### src/rtl/dbg_abs_cmd.sv
`default_nettype none
// +----------------------------------------------------------------------------+
// | dbg_abs_cmd : debug-module abstract-command engine (access-register only)  |
// | Optional: DBG_AARPOSTINC_EN enables aarpostinc regno post-increment.       |
// | Rev 1.0                                                                    |
// +----------------------------------------------------------------------------+
module dbg_abs_cmd #(
  parameter int TIMEOUT = 16,
  parameter int CNT_W   = 5
) (
  input  logic        cpu_clk,
  input  logic        cpu_rst,
  input  logic        cmd_wr,
  input  logic [31:0] cmd_wdata,
  input  logic        data0_wr,
  input  logic [31:0] data0_wdata,
  input  logic [2:0]  cmderr_clr,
  input  logic        core_halted,
  output logic        busy,
  output logic [2:0]  cmderr,
  output logic [31:0] data0,
  output logic        dbg_reg_access,
  output logic        dbg_wr1_rd0,
  output logic [15:0] dbg_regno,
  output logic [31:0] dbg_write_data,
  input  logic        dbg_read_data_valid,
  input  logic [31:0] dbg_read_data
);

  localparam logic [1:0] S_IDLE  = 2'd0;
  localparam logic [1:0] S_ISSUE = 2'd1;
  localparam logic [1:0] S_WAIT  = 2'd2;
  localparam logic [1:0] S_DONE  = 2'd3;

  localparam logic [CNT_W-1:0] CNT_LAST = CNT_W'(TIMEOUT - 1);

`ifdef DBG_AARPOSTINC_EN
  localparam logic POSTINC_OK = 1'b1;
`else
  localparam logic POSTINC_OK = 1'b0;
`endif

  logic [1:0]       state_q, state_d;
  logic             busy_q, busy_d;
  logic [2:0]       cmderr_q, cmderr_d;
  logic [31:0]      data0_q, data0_d;
  logic [15:0]      regno_q, regno_d;
  logic             write_q, write_d;
  logic [CNT_W-1:0] cnt_q, cnt_d;

  logic       err_set;
  logic [2:0] err_code;
  logic       busy_hit;
  logic       xfer_ok;

  logic [7:0] cmd_type;
  logic [2:0] cmd_aarsize;
  logic       cmd_postinc;
  logic       cmd_postexec;
  logic       cmd_transfer;
  logic       cmd_write;
  logic       cmd_unsupported;

  assign cmd_type        = cmd_wdata[31:24];
  assign cmd_aarsize     = cmd_wdata[22:20];
  assign cmd_postinc     = cmd_wdata[19];
  assign cmd_postexec    = cmd_wdata[18];
  assign cmd_transfer    = cmd_wdata[17];
  assign cmd_write       = cmd_wdata[16];
  assign cmd_unsupported = (cmd_type != 8'd0) || (cmd_aarsize != 3'd2) || cmd_postexec ||
                           (cmd_postinc && !POSTINC_OK);

`ifdef DBG_AARPOSTINC_EN
  logic postinc_q, postinc_d;
  logic unused_bits;
  assign unused_bits = cmd_wdata[23];
`else
  logic unused_bits;
  assign unused_bits = ^{cmd_wdata[23], xfer_ok};
`endif

  always_ff @(posedge cpu_clk or posedge cpu_rst) begin
    if (cpu_rst) begin
      state_q  <= S_IDLE;
      busy_q   <= 1'b0;
      cmderr_q <= 3'd0;
      data0_q  <= 32'd0;
      regno_q  <= 16'd0;
      write_q  <= 1'b0;
      cnt_q    <= '0;
    end else begin
      state_q  <= state_d;
      busy_q   <= busy_d;
      cmderr_q <= cmderr_d;
      data0_q  <= data0_d;
      regno_q  <= regno_d;
      write_q  <= write_d;
      cnt_q    <= cnt_d;
    end
  end

`ifdef DBG_AARPOSTINC_EN
  always_ff @(posedge cpu_clk or posedge cpu_rst) begin
    if (cpu_rst) postinc_q <= 1'b0;
    else         postinc_q <= postinc_d;
  end
`endif

  always_comb begin
    state_d  = state_q;
    data0_d  = data0_q;
    regno_d  = regno_q;
    write_d  = write_q;
    cnt_d    = cnt_q;
    err_set  = 1'b0;
    err_code = 3'd0;
    xfer_ok  = 1'b0;
`ifdef DBG_AARPOSTINC_EN
    postinc_d = postinc_q;
`endif
    case (state_q)
      S_IDLE: begin
        if (data0_wr) data0_d = data0_wdata;
        if (cmd_wr && (cmderr_q == 3'd0)) begin
          if (cmd_unsupported) begin
            err_set  = 1'b1;
            err_code = 3'd2;
          end else if (cmd_transfer && !core_halted) begin
            err_set  = 1'b1;
            err_code = 3'd4;
          end else if (!cmd_transfer) begin
            state_d = S_DONE;
          end else begin
            regno_d = cmd_wdata[15:0];
            write_d = cmd_write;
`ifdef DBG_AARPOSTINC_EN
            postinc_d = cmd_postinc;
`endif
            state_d = S_ISSUE;
          end
        end
      end
      S_ISSUE: begin
        if (write_q) begin
          xfer_ok = 1'b1;
          state_d = S_DONE;
        end else if (dbg_read_data_valid) begin
          data0_d = dbg_read_data;
          xfer_ok = 1'b1;
          state_d = S_DONE;
        end else begin
          cnt_d   = CNT_W'(1);
          state_d = S_WAIT;
        end
      end
      S_WAIT: begin
        // The ISSUE cycle counts toward the timeout, so abort one short of TIMEOUT.
        if (dbg_read_data_valid) begin
          data0_d = dbg_read_data;
          xfer_ok = 1'b1;
          cnt_d   = '0;
          state_d = S_DONE;
        end else if (cnt_q == CNT_LAST) begin
          err_set  = 1'b1;
          err_code = 3'd3;
          cnt_d    = '0;
          state_d  = S_DONE;
        end else begin
          cnt_d = cnt_q + CNT_W'(1);
        end
      end
      default: begin
        state_d = S_IDLE;
      end
    endcase
`ifdef DBG_AARPOSTINC_EN
    if (xfer_ok && postinc_q) regno_d = regno_q + 16'd1;
`endif
  end

  assign busy_hit = (cmd_wr || data0_wr) && (state_q != S_IDLE);
  assign busy_d   = (state_d != S_IDLE);

  // A newly detected error overrides a clear arriving in the same cycle.
  always_comb begin
    cmderr_d = cmderr_q & ~cmderr_clr;
    if (cmderr_q == 3'd0) begin
      if (err_set)       cmderr_d = err_code;
      else if (busy_hit) cmderr_d = 3'd1;
    end
  end

  always_comb begin
    dbg_reg_access = (state_q == S_ISSUE) || (state_q == S_WAIT);
    dbg_wr1_rd0    = dbg_reg_access && write_q;
    dbg_regno      = regno_q;
    dbg_write_data = data0_q;
    busy           = busy_q;
    cmderr         = cmderr_q;
    data0          = data0_q;
  end

endmodule
`default_nettype wire

### config.mk
export PLATFORM = asap7
export DESIGN_NAME = dbg_abs_cmd
export DESIGN_NICKNAME = d
export VERILOG_FILES = /design/src/rtl/dbg_abs_cmd.sv
export SDC_FILE = /design/constraint.sdc
export NUM_CORES = 1
export LEC_CHECK = 0
export BUFFER_PORTS_ARGS = -buffer_cell BUFx2_ASAP7_75t_R
export CAP_MARGIN = 40
export CORE_ASPECT_RATIO = 0.6
export CORE_MARGIN = 1
export CORE_UTILIZATION = 44
export CORNER = TC
export DETAILED_ROUTE_END_ITERATION = 6
export GPL_ROUTABILITY_DRIVEN = 0
export PLACE_DENSITY = 0.78
export SYNTH_ARGS = -nofsm -noshare
export SYNTH_HDL_FRONTEND = slang
export SYNTH_SLANG_ARGS = --single-unit
### constraint.sdc
# times in ps, capacitances in fF
create_clock -name cpu_clk -period 226 [get_ports cpu_clk]
set_input_delay 45.2 -clock cpu_clk [delete_from_list [all_inputs] [get_ports cpu_clk]]
set_output_delay 45.2 -clock cpu_clk [all_outputs]
set_load 0.5 [all_outputs]
==> results of run 1 <==
-- state kept, by name, indices dropped and copies added (netlist names) --
signal     flops
cnt_q          5
write_q        1
busy           1
data0         32
state_q        2
dbg_regno     16
cmderr         3
-- cell usage after synthesis, drive strengths merged (2+ instances only) --
cell	instances	area, µm²
OR3	4	0.3499
DFFASRHQN	60	22.74
OA21	5	0.5103
AOI211	2	0.3499
AND2	35	3.062
INV	85	3.747
OA211	33	3.849
OR2	3	0.2624
AO21	65	5.686
AO32	3	0.3499
NOR2	2	0.2333
AND4	21	2.260
OAI21	4	0.4666
OR4	3	0.3062
BUF	59	4.826
AO221	3	0.4374
NAND2	6	0.5249
AND3	5	0.4374
AOI21	18	2.100
-- layout by cell type (no fill, tap or decap), types with 2 or more instances in the layout --
| cell | instances |
|---|---|
| AND2x2 | 34 |
| AND3x1 | 2 |
| AND3x4 | 2 |
| AND4x1 | 13 |
| AND4x2 | 8 |
| AO21x1 | 65 |
| AO221x1 | 3 |
| AO32x1 | 3 |
| AOI211x1 | 2 |
| AOI21x1 | 18 |
| BUFx2 | 186 |
| BUFx3 | 30 |
| BUFx4 | 9 |
| BUFx4f | 2 |
| BUFx6f | 32 |
| BUFx8 | 2 |
| DFFASRHQNx1 | 60 |
| INVx1 | 78 |
| INVx2 | 5 |
| INVx3 | 5 |
| NAND2x1 | 5 |
| OA211x2 | 33 |
| OA21x2 | 5 |
| OAI21x1 | 4 |
| OR2x2 | 3 |
| OR3x1 | 4 |
| OR4x1 | 3 |
| TIEHIx1 | 60 |
-- report_power, final --
part           internal (mW)  total, mW  switching (mW)
Combinational          0.789       1.35           0.563
Sequential             0.438      0.477          0.0393
Clock                  0.129      0.246           0.118
-- cell families (layout without fill, tap and decap cells) --
family	Yosys count	count (layout)	synth area share
other cells	1	60	0.0008108
compound gates	135	135	0.2616
simple gates	82	82	0.1541
flops	60	60	0.4216
buf+inv	144	351	0.1589
xor+xnor	1	1	0.002973
-- how the worst max path moves through the flow --
stage                     slack [ps]                        to
final                            -34               dbg_wr1_rd0
after global routing             -43               dbg_wr1_rd0
after CTS                        -37               dbg_wr1_rd0
after detailed placement          -8      data0[3]$_DFFE_PP0P_
after global placement            -4  dbg_regno[6]$_DFFE_PP0P_
after floorplan                  -11  dbg_regno[0]$_DFFE_PP0P_
-- stage by stage --
stage / worst slack, ps / TNS, ps / total power [mW]
2_1_floorplan: -11.36 / -121.2 / 1.409
6_report: -34.31 / -1354 / 2.075
3_3_place_gp: -3.984 / -122.0 / 1.690
5_1_grt: -42.91 / -1665 / 2.158
3_5_place_dp: -8.228 / -230.9 / 1.708
4_1_cts: -36.92 / -1114 / 2.054
-- final cells by class --
type	count	area [µm²]	share of cell area
tap	62	1.808	0.02348
inverter	85	3.849	0.04998
tie	60	2.624	0.03408
clock inverter	3	0.2187	0.002840
multi-input combinational	218	22.95	0.2980
timing repair buffer	250	21.27	0.2762
clock buffer	13	1.545	0.02007
sequential	60	22.74	0.2953
-- per-layer routing --
metal,part of all wire,GRT usage
M7,0,0
M6,0,0
M2,0.36,0.2407
M4,0.13,0.03806
M5,0.086,0.05217
M3,0.42,0.1773
-- timing repair --
item	CTS	global route
pin swaps	22	10
setup buffers	11	5
gates cloned	8	0
setup endpoints to repair	53	60
resized for setup	30	10
-- worst max-delay path: cells and delay by family, from the launching register on --
kind          cells  cell delay (ps)
xor+xnor          1               43
simple gates      1               19
flops             1               64
buf+inv           2               26
==> flow_metrics.env, run 1 <==
export IMPL_status="finished with violations"
export IMPL_violations="negative setup slack"
export IMPL_drive_above_1_share=0.5327
export IMPL_placed_cells=711
export IMPL_postRouteAntennaNets=0
export IMPL_routed_wl_mm=1.450
export IMPL_wl_m4_um=194
export IMPL_synth_distinct_cells=34
export IMPL_power_density_nw_per_um2=26940
export IMPL_yosysSeqAreaShare=0.4216
export IMPL_wl_m2_um=528
export IMPL_final_area_um2=77.01
export IMPL_slowest_stage="DFFASRHQNx1"
export IMPL_end_kind="output port"
export IMPL_core_area_um2=119.3
export IMPL_synth_seq_cells=60
export IMPL_fillers=674
export IMPL_die_h_um=10.58
export IMPL_wl_m3_um=603
export IMPL_max_stage_delay_ps=64
export IMPL_cp_start_kind="register"
export IMPL_max_freq_mhz=3842
export IMPL_relSlewSlack=0.6816
export IMPL_grt_max_degree=23
export IMPL_hold_slack_ps=1.167
export IMPL_drv_slew=0
export IMPL_timing_rr_end="data0[3]$_DFFE_PP0P_"
export IMPL_cts_max_level=3
export IMPL_ctsRootBufferMaster="BUFx4"
export IMPL_criticalPathCategory="register to output port"
export IMPL_cts_tree="done"
export IMPL_min_period_ps=260.3
export IMPL_grt_pass1_vias=4736
export IMPL_rsz0062_at_grt="true"
export IMPL_setup_ws_ps=-34.31
export IMPL_clock_sinks=60
export IMPL_ys_warn_count=1
export IMPL_clk_pin_slew_ps=22
export IMPL_finalSetupViolCount=53
export IMPL_crit_chain="XNOR2x2 -> INVx3 -> AND2x4 -> BUFx6f"
export IMPL_syn_area_per_cell_um2=0.1275
export IMPL_insertion_delay_ps=62
export IMPL_regToRegSetupSlack_ps=-31
export IMPL_antenna_cells=0
export IMPL_drt_pass1_iterations=4
export IMPL_critPathArrivalTime_ps=215
export IMPL_vdd_ir_drop_max_uv=8691
export IMPL_dieArea_um2=172.3
export IMPL_final_util=0.6454
export IMPL_grt_usage=0.1026
export IMPL_finalNonFillerCells=751
export IMPL_synthCells=423
export IMPL_port_buffers=189
export IMPL_cts_inserted_buffers=9
export IMPL_placed_area_um2=71.62
export IMPL_cap_viol_max_count=0
export IMPL_worstPathRequired_ps=181
export IMPL_start_util=0.4521
export IMPL_grt_pass1_wl_mm=2.259
export IMPL_crit_path_start="state_q[0]$_DFF_PP0_"
export IMPL_min_period_over_period=1.152
export IMPL_grt_ovfl_total=0
export IMPL_route_vias_total=4907
export IMPL_avgRoutedWirePerCell_um=1.931
export IMPL_synthArstFlopShare=1.000
export IMPL_die_width_um=16.29
export IMPL_nets=789
export IMPL_drtIter0Drc=94
export IMPL_hp_class="input pin to async pin"
export IMPL_hpwl_mm=1.113
export IMPL_hold_violations=0
export IMPL_area_delta_synth_final_pct=42.76
export IMPL_hold_buffers=0
export IMPL_final_setup_skew_ps=4.413
export IMPL_io_pins=191
export IMPL_rr_worst_depth=8
export IMPL_via_per_inst=6.534
export IMPL_tightestPinTransition_ps=101.9
export IMPL_drc=0
export IMPL_p_leak_nw=63.70
export IMPL_clockBufferDepth=2
export IMPL_synth_area_um2=53.95
export IMPL_crit_reg2reg_launch="state_q[0]$_DFF_PP0_"
export IMPL_ys_flop_type="DFFASRHQNx1"
export IMPL_crit_fanout=3
export IMPL_rows=31
Note: power is estimated with default switching activity, not from simulation.
==> run 2: changes to the inputs <==
--- a/config.mk
+++ b/config.mk
@@ -16,2 +16,3 @@
 export PLACE_DENSITY = 0.78
+export SETUP_SLACK_MARGIN = 2.0
 export SYNTH_ARGS = -nofsm -noshare
==> constraint.sdc (replaced) <==
# times in ps, capacitances in fF
create_clock -name cpu_clk -period 226 [get_ports cpu_clk]
set_input_delay 11.3 -clock cpu_clk [delete_from_list [all_inputs] [get_ports cpu_clk]]
set_output_delay 11.3 -clock cpu_clk [all_outputs]
set_load 0.5 [all_outputs]
==> run 2 against run 1 <==
The flow still finishes with violations (negative setup slack). Sequential power about the same. Cell count grew 13%. Clock-buffer cell count decreased by 3. Non-clock buffer count up 96. Sequential cell count did not move. Total power grew 1.9%.
==> flow_metrics.env, run 2 (synthesis results as in run 1) <==
export IMPL_end_kind="register"
export IMPL_grt_pass1_wl_mm=2.480
export IMPL_die_h_um=10.58
export IMPL_grt_pass1_vias=5313
export IMPL_insertion_delay_ps=63
export IMPL_cts_tree="done"
export IMPL_cts_max_level=3
export IMPL_worstPathRequired_ps=270
export IMPL_cp_start_kind="register"
export IMPL_rsz0062_at_grt="true"
export IMPL_violations="negative setup slack"
export IMPL_cp_top_family="simple AND/OR/NAND/NOR gates"
export IMPL_seqPwrFrac=0.225
export IMPL_max_stage_delay_ps=63
export IMPL_max_freq_mhz=4024
export IMPL_hpwl_mm=1.070
export IMPL_grt_usage=0.1127
export IMPL_most_common_layout_cells="BUFx2 (291), INVx1 (81), AO21x1 (65)"
export IMPL_core_area_um2=119.3
export IMPL_drv_slew=0
export IMPL_final_setup_skew_ps=3.557
export IMPL_clockBufferDepth=2
export IMPL_min_period_over_period=1.099
export IMPL_final_common_cell="BUFx2"
export IMPL_drive_above_1_share=0.5870
export IMPL_power_frac_comb=0.663
export IMPL_rows=31
export IMPL_relSlewSlack=0.6308
export IMPL_drt_pass1_iterations=4
export IMPL_io_pins=191
export IMPL_switching_power_uw=761.3
export IMPL_placed_area_um2=70.60
export IMPL_cap_viol_max_count=0
export IMPL_cts_inserted_buffers=9
export IMPL_min_period_ps=248.5
export IMPL_crit_chain="AND4x2 -> AND5x2 -> BUFx6f -> NAND3x2 -> AOI21x1"
export IMPL_crit_fanout=8
export IMPL_worst_path_buf_inv=1
export IMPL_clk_pin_slew_ps=23
export IMPL_critPathArrivalTime_ps=293
export IMPL_area_delta_synth_final_pct=55.22
export IMPL_hp_class="input pin to register"
export IMPL_criticalPathCategory="register to register"
export IMPL_avgRoutedWirePerCell_um=1.921
export IMPL_hold_violations=0
export IMPL_power_internal_mw=1.353
export IMPL_die_width_um=16.29
export IMPL_drc=0
export IMPL_final_area_um2=83.73
export IMPL_pwr_share_clk=0.112
export IMPL_drtIter0Drc=101
export IMPL_setup_ws_ps=-22.48
export IMPL_port_buffers=189
export IMPL_power_density_nw_per_um2=25250
export IMPL_postRouteAntennaNets=0
export IMPL_min_from="dbg_read_data[11]"
export IMPL_place_ws_ps=-10.88
export IMPL_nets=887
export IMPL_fillers=584
export IMPL_crit_reg2reg_launch="cmderr[0]$_DFF_PP0_"
export IMPL_antenna_cells=0
export IMPL_route_vias_total=5479
export IMPL_grt_ovfl_total=0
export IMPL_p_leak_nw=68.07
export IMPL_ctsRootBufferMaster="BUFx4"
export IMPL_routed_wl_mm=1.631
export IMPL_grt_max_degree=61
export IMPL_dieArea_um2=172.3
export IMPL_netSwitchingFraction=0.3600
export IMPL_largest_reg_flops=32
export IMPL_slowest_stage="DFFASRHQNx1"
export IMPL_finalSetupViolCount=54
export IMPL_status="finished with violations"
export IMPL_start_util=0.4521
export IMPL_tightestPinTransition_ps=118.1
export IMPL_via_per_inst=6.453
export IMPL_final_util=0.7017
export IMPL_clock_sinks=60
export IMPL_crit_path_start="cmderr[0]$_DFF_PP0_"
export IMPL_vdd_ir_drop_max_uv=8615
[run 2: cell types whose count changed in the layout (fill, tap and decap cells not counted), moves of 2 or more]
cell / delta
NAND3x2: +2
INVx1: +3
INVx4: +2
BUFx2: +105
INVx2: -3
INVx3: -3
BUFx8: -2
BUFx6f: -9
INVx5: +3
[run 2: what timing repair did]
item / 4_1_cts / 5_1_grt
endpoints found under the setup margin: 55 / 58
pin swaps: 13 / 19
gates cloned: 5 / 0
gates resized for setup: 27 / 9
hold buffers: 83 / 21
setup buffers: 15 / 5
hold endpoints to repair: 116 / 14
[run 2: worst min-delay path, cell delays in order]
cell,delay (ps)
BUFx2,15
BUFx2,17
AO21x1,19
AO21x1,19
[run 2: final cells by class]
cell class,count,area [µm²],share of cell area
clock buffers,10,1.123,0.01341
clock inverters,6,0.5686,0.006791
inverters,85,3.835,0.04579
multi-input cells,220,23.63,0.2823
flip-flops and latches,60,22.74,0.2716
well taps,62,1.808,0.02159
tie cells,60,2.624,0.03134
repair buffers,346,27.40,0.3272
[run 2: path summary, 6_finish.rpt]
check	slack, ps	cells after the start	to
setup / recovery	-22	5	dbg_regno[8]$_DFFE_PP0P_
setup reg to reg	-22	5	dbg_regno[8]$_DFFE_PP0P_
max in group asynchronous	174	5	data0[7]$_DFFE_PP0P_
hold / removal	2	4	data0[11]$_DFFE_PP0P_
min in group asynchronous	7	5	dbg_regno[10]$_DFFE_PP0P_
hold reg to reg	56	1	dbg_regno[13]$_DFFE_PP0P_
[run 2: stage by stage]
stage	instances	setup TNS, ps	power, mW	hold slack [ps]
finish	849	-961.6	2.115	2.148
global route	849	-1179	2.191	0.08974
CTS	823	-775.8	2.059	0.002991
detailed placement	704	-426.1	1.673	37.95
global placement	704	-311.0	1.657	38.93
floorplan	482	-188.1	1.416	21.39
[run 2: routing by layer]
layer,vias to the layer above,track usage,routed length (µm)
M6,0,0,0
M5,0,0.04237,88
M2,2810,0.2340,514
M4,124,0.04838,231
M7,-,0,0
M1,2031,-,-
M3,514,0.2265,796
[run 2: power groups by stage]
stage / combinational [mW] / sequential, mW / clock, mW
5_1_grt: 1.46 / 0.480 / 0.250
2_1_floorplan: 0.934 / 0.482 / 0
3_3_place_gp: 1.17 / 0.486 / 0
3_5_place_dp: 1.18 / 0.488 / 0
4_1_cts: 1.35 / 0.475 / 0.239
6_report: 1.40 / 0.475 / 0.237
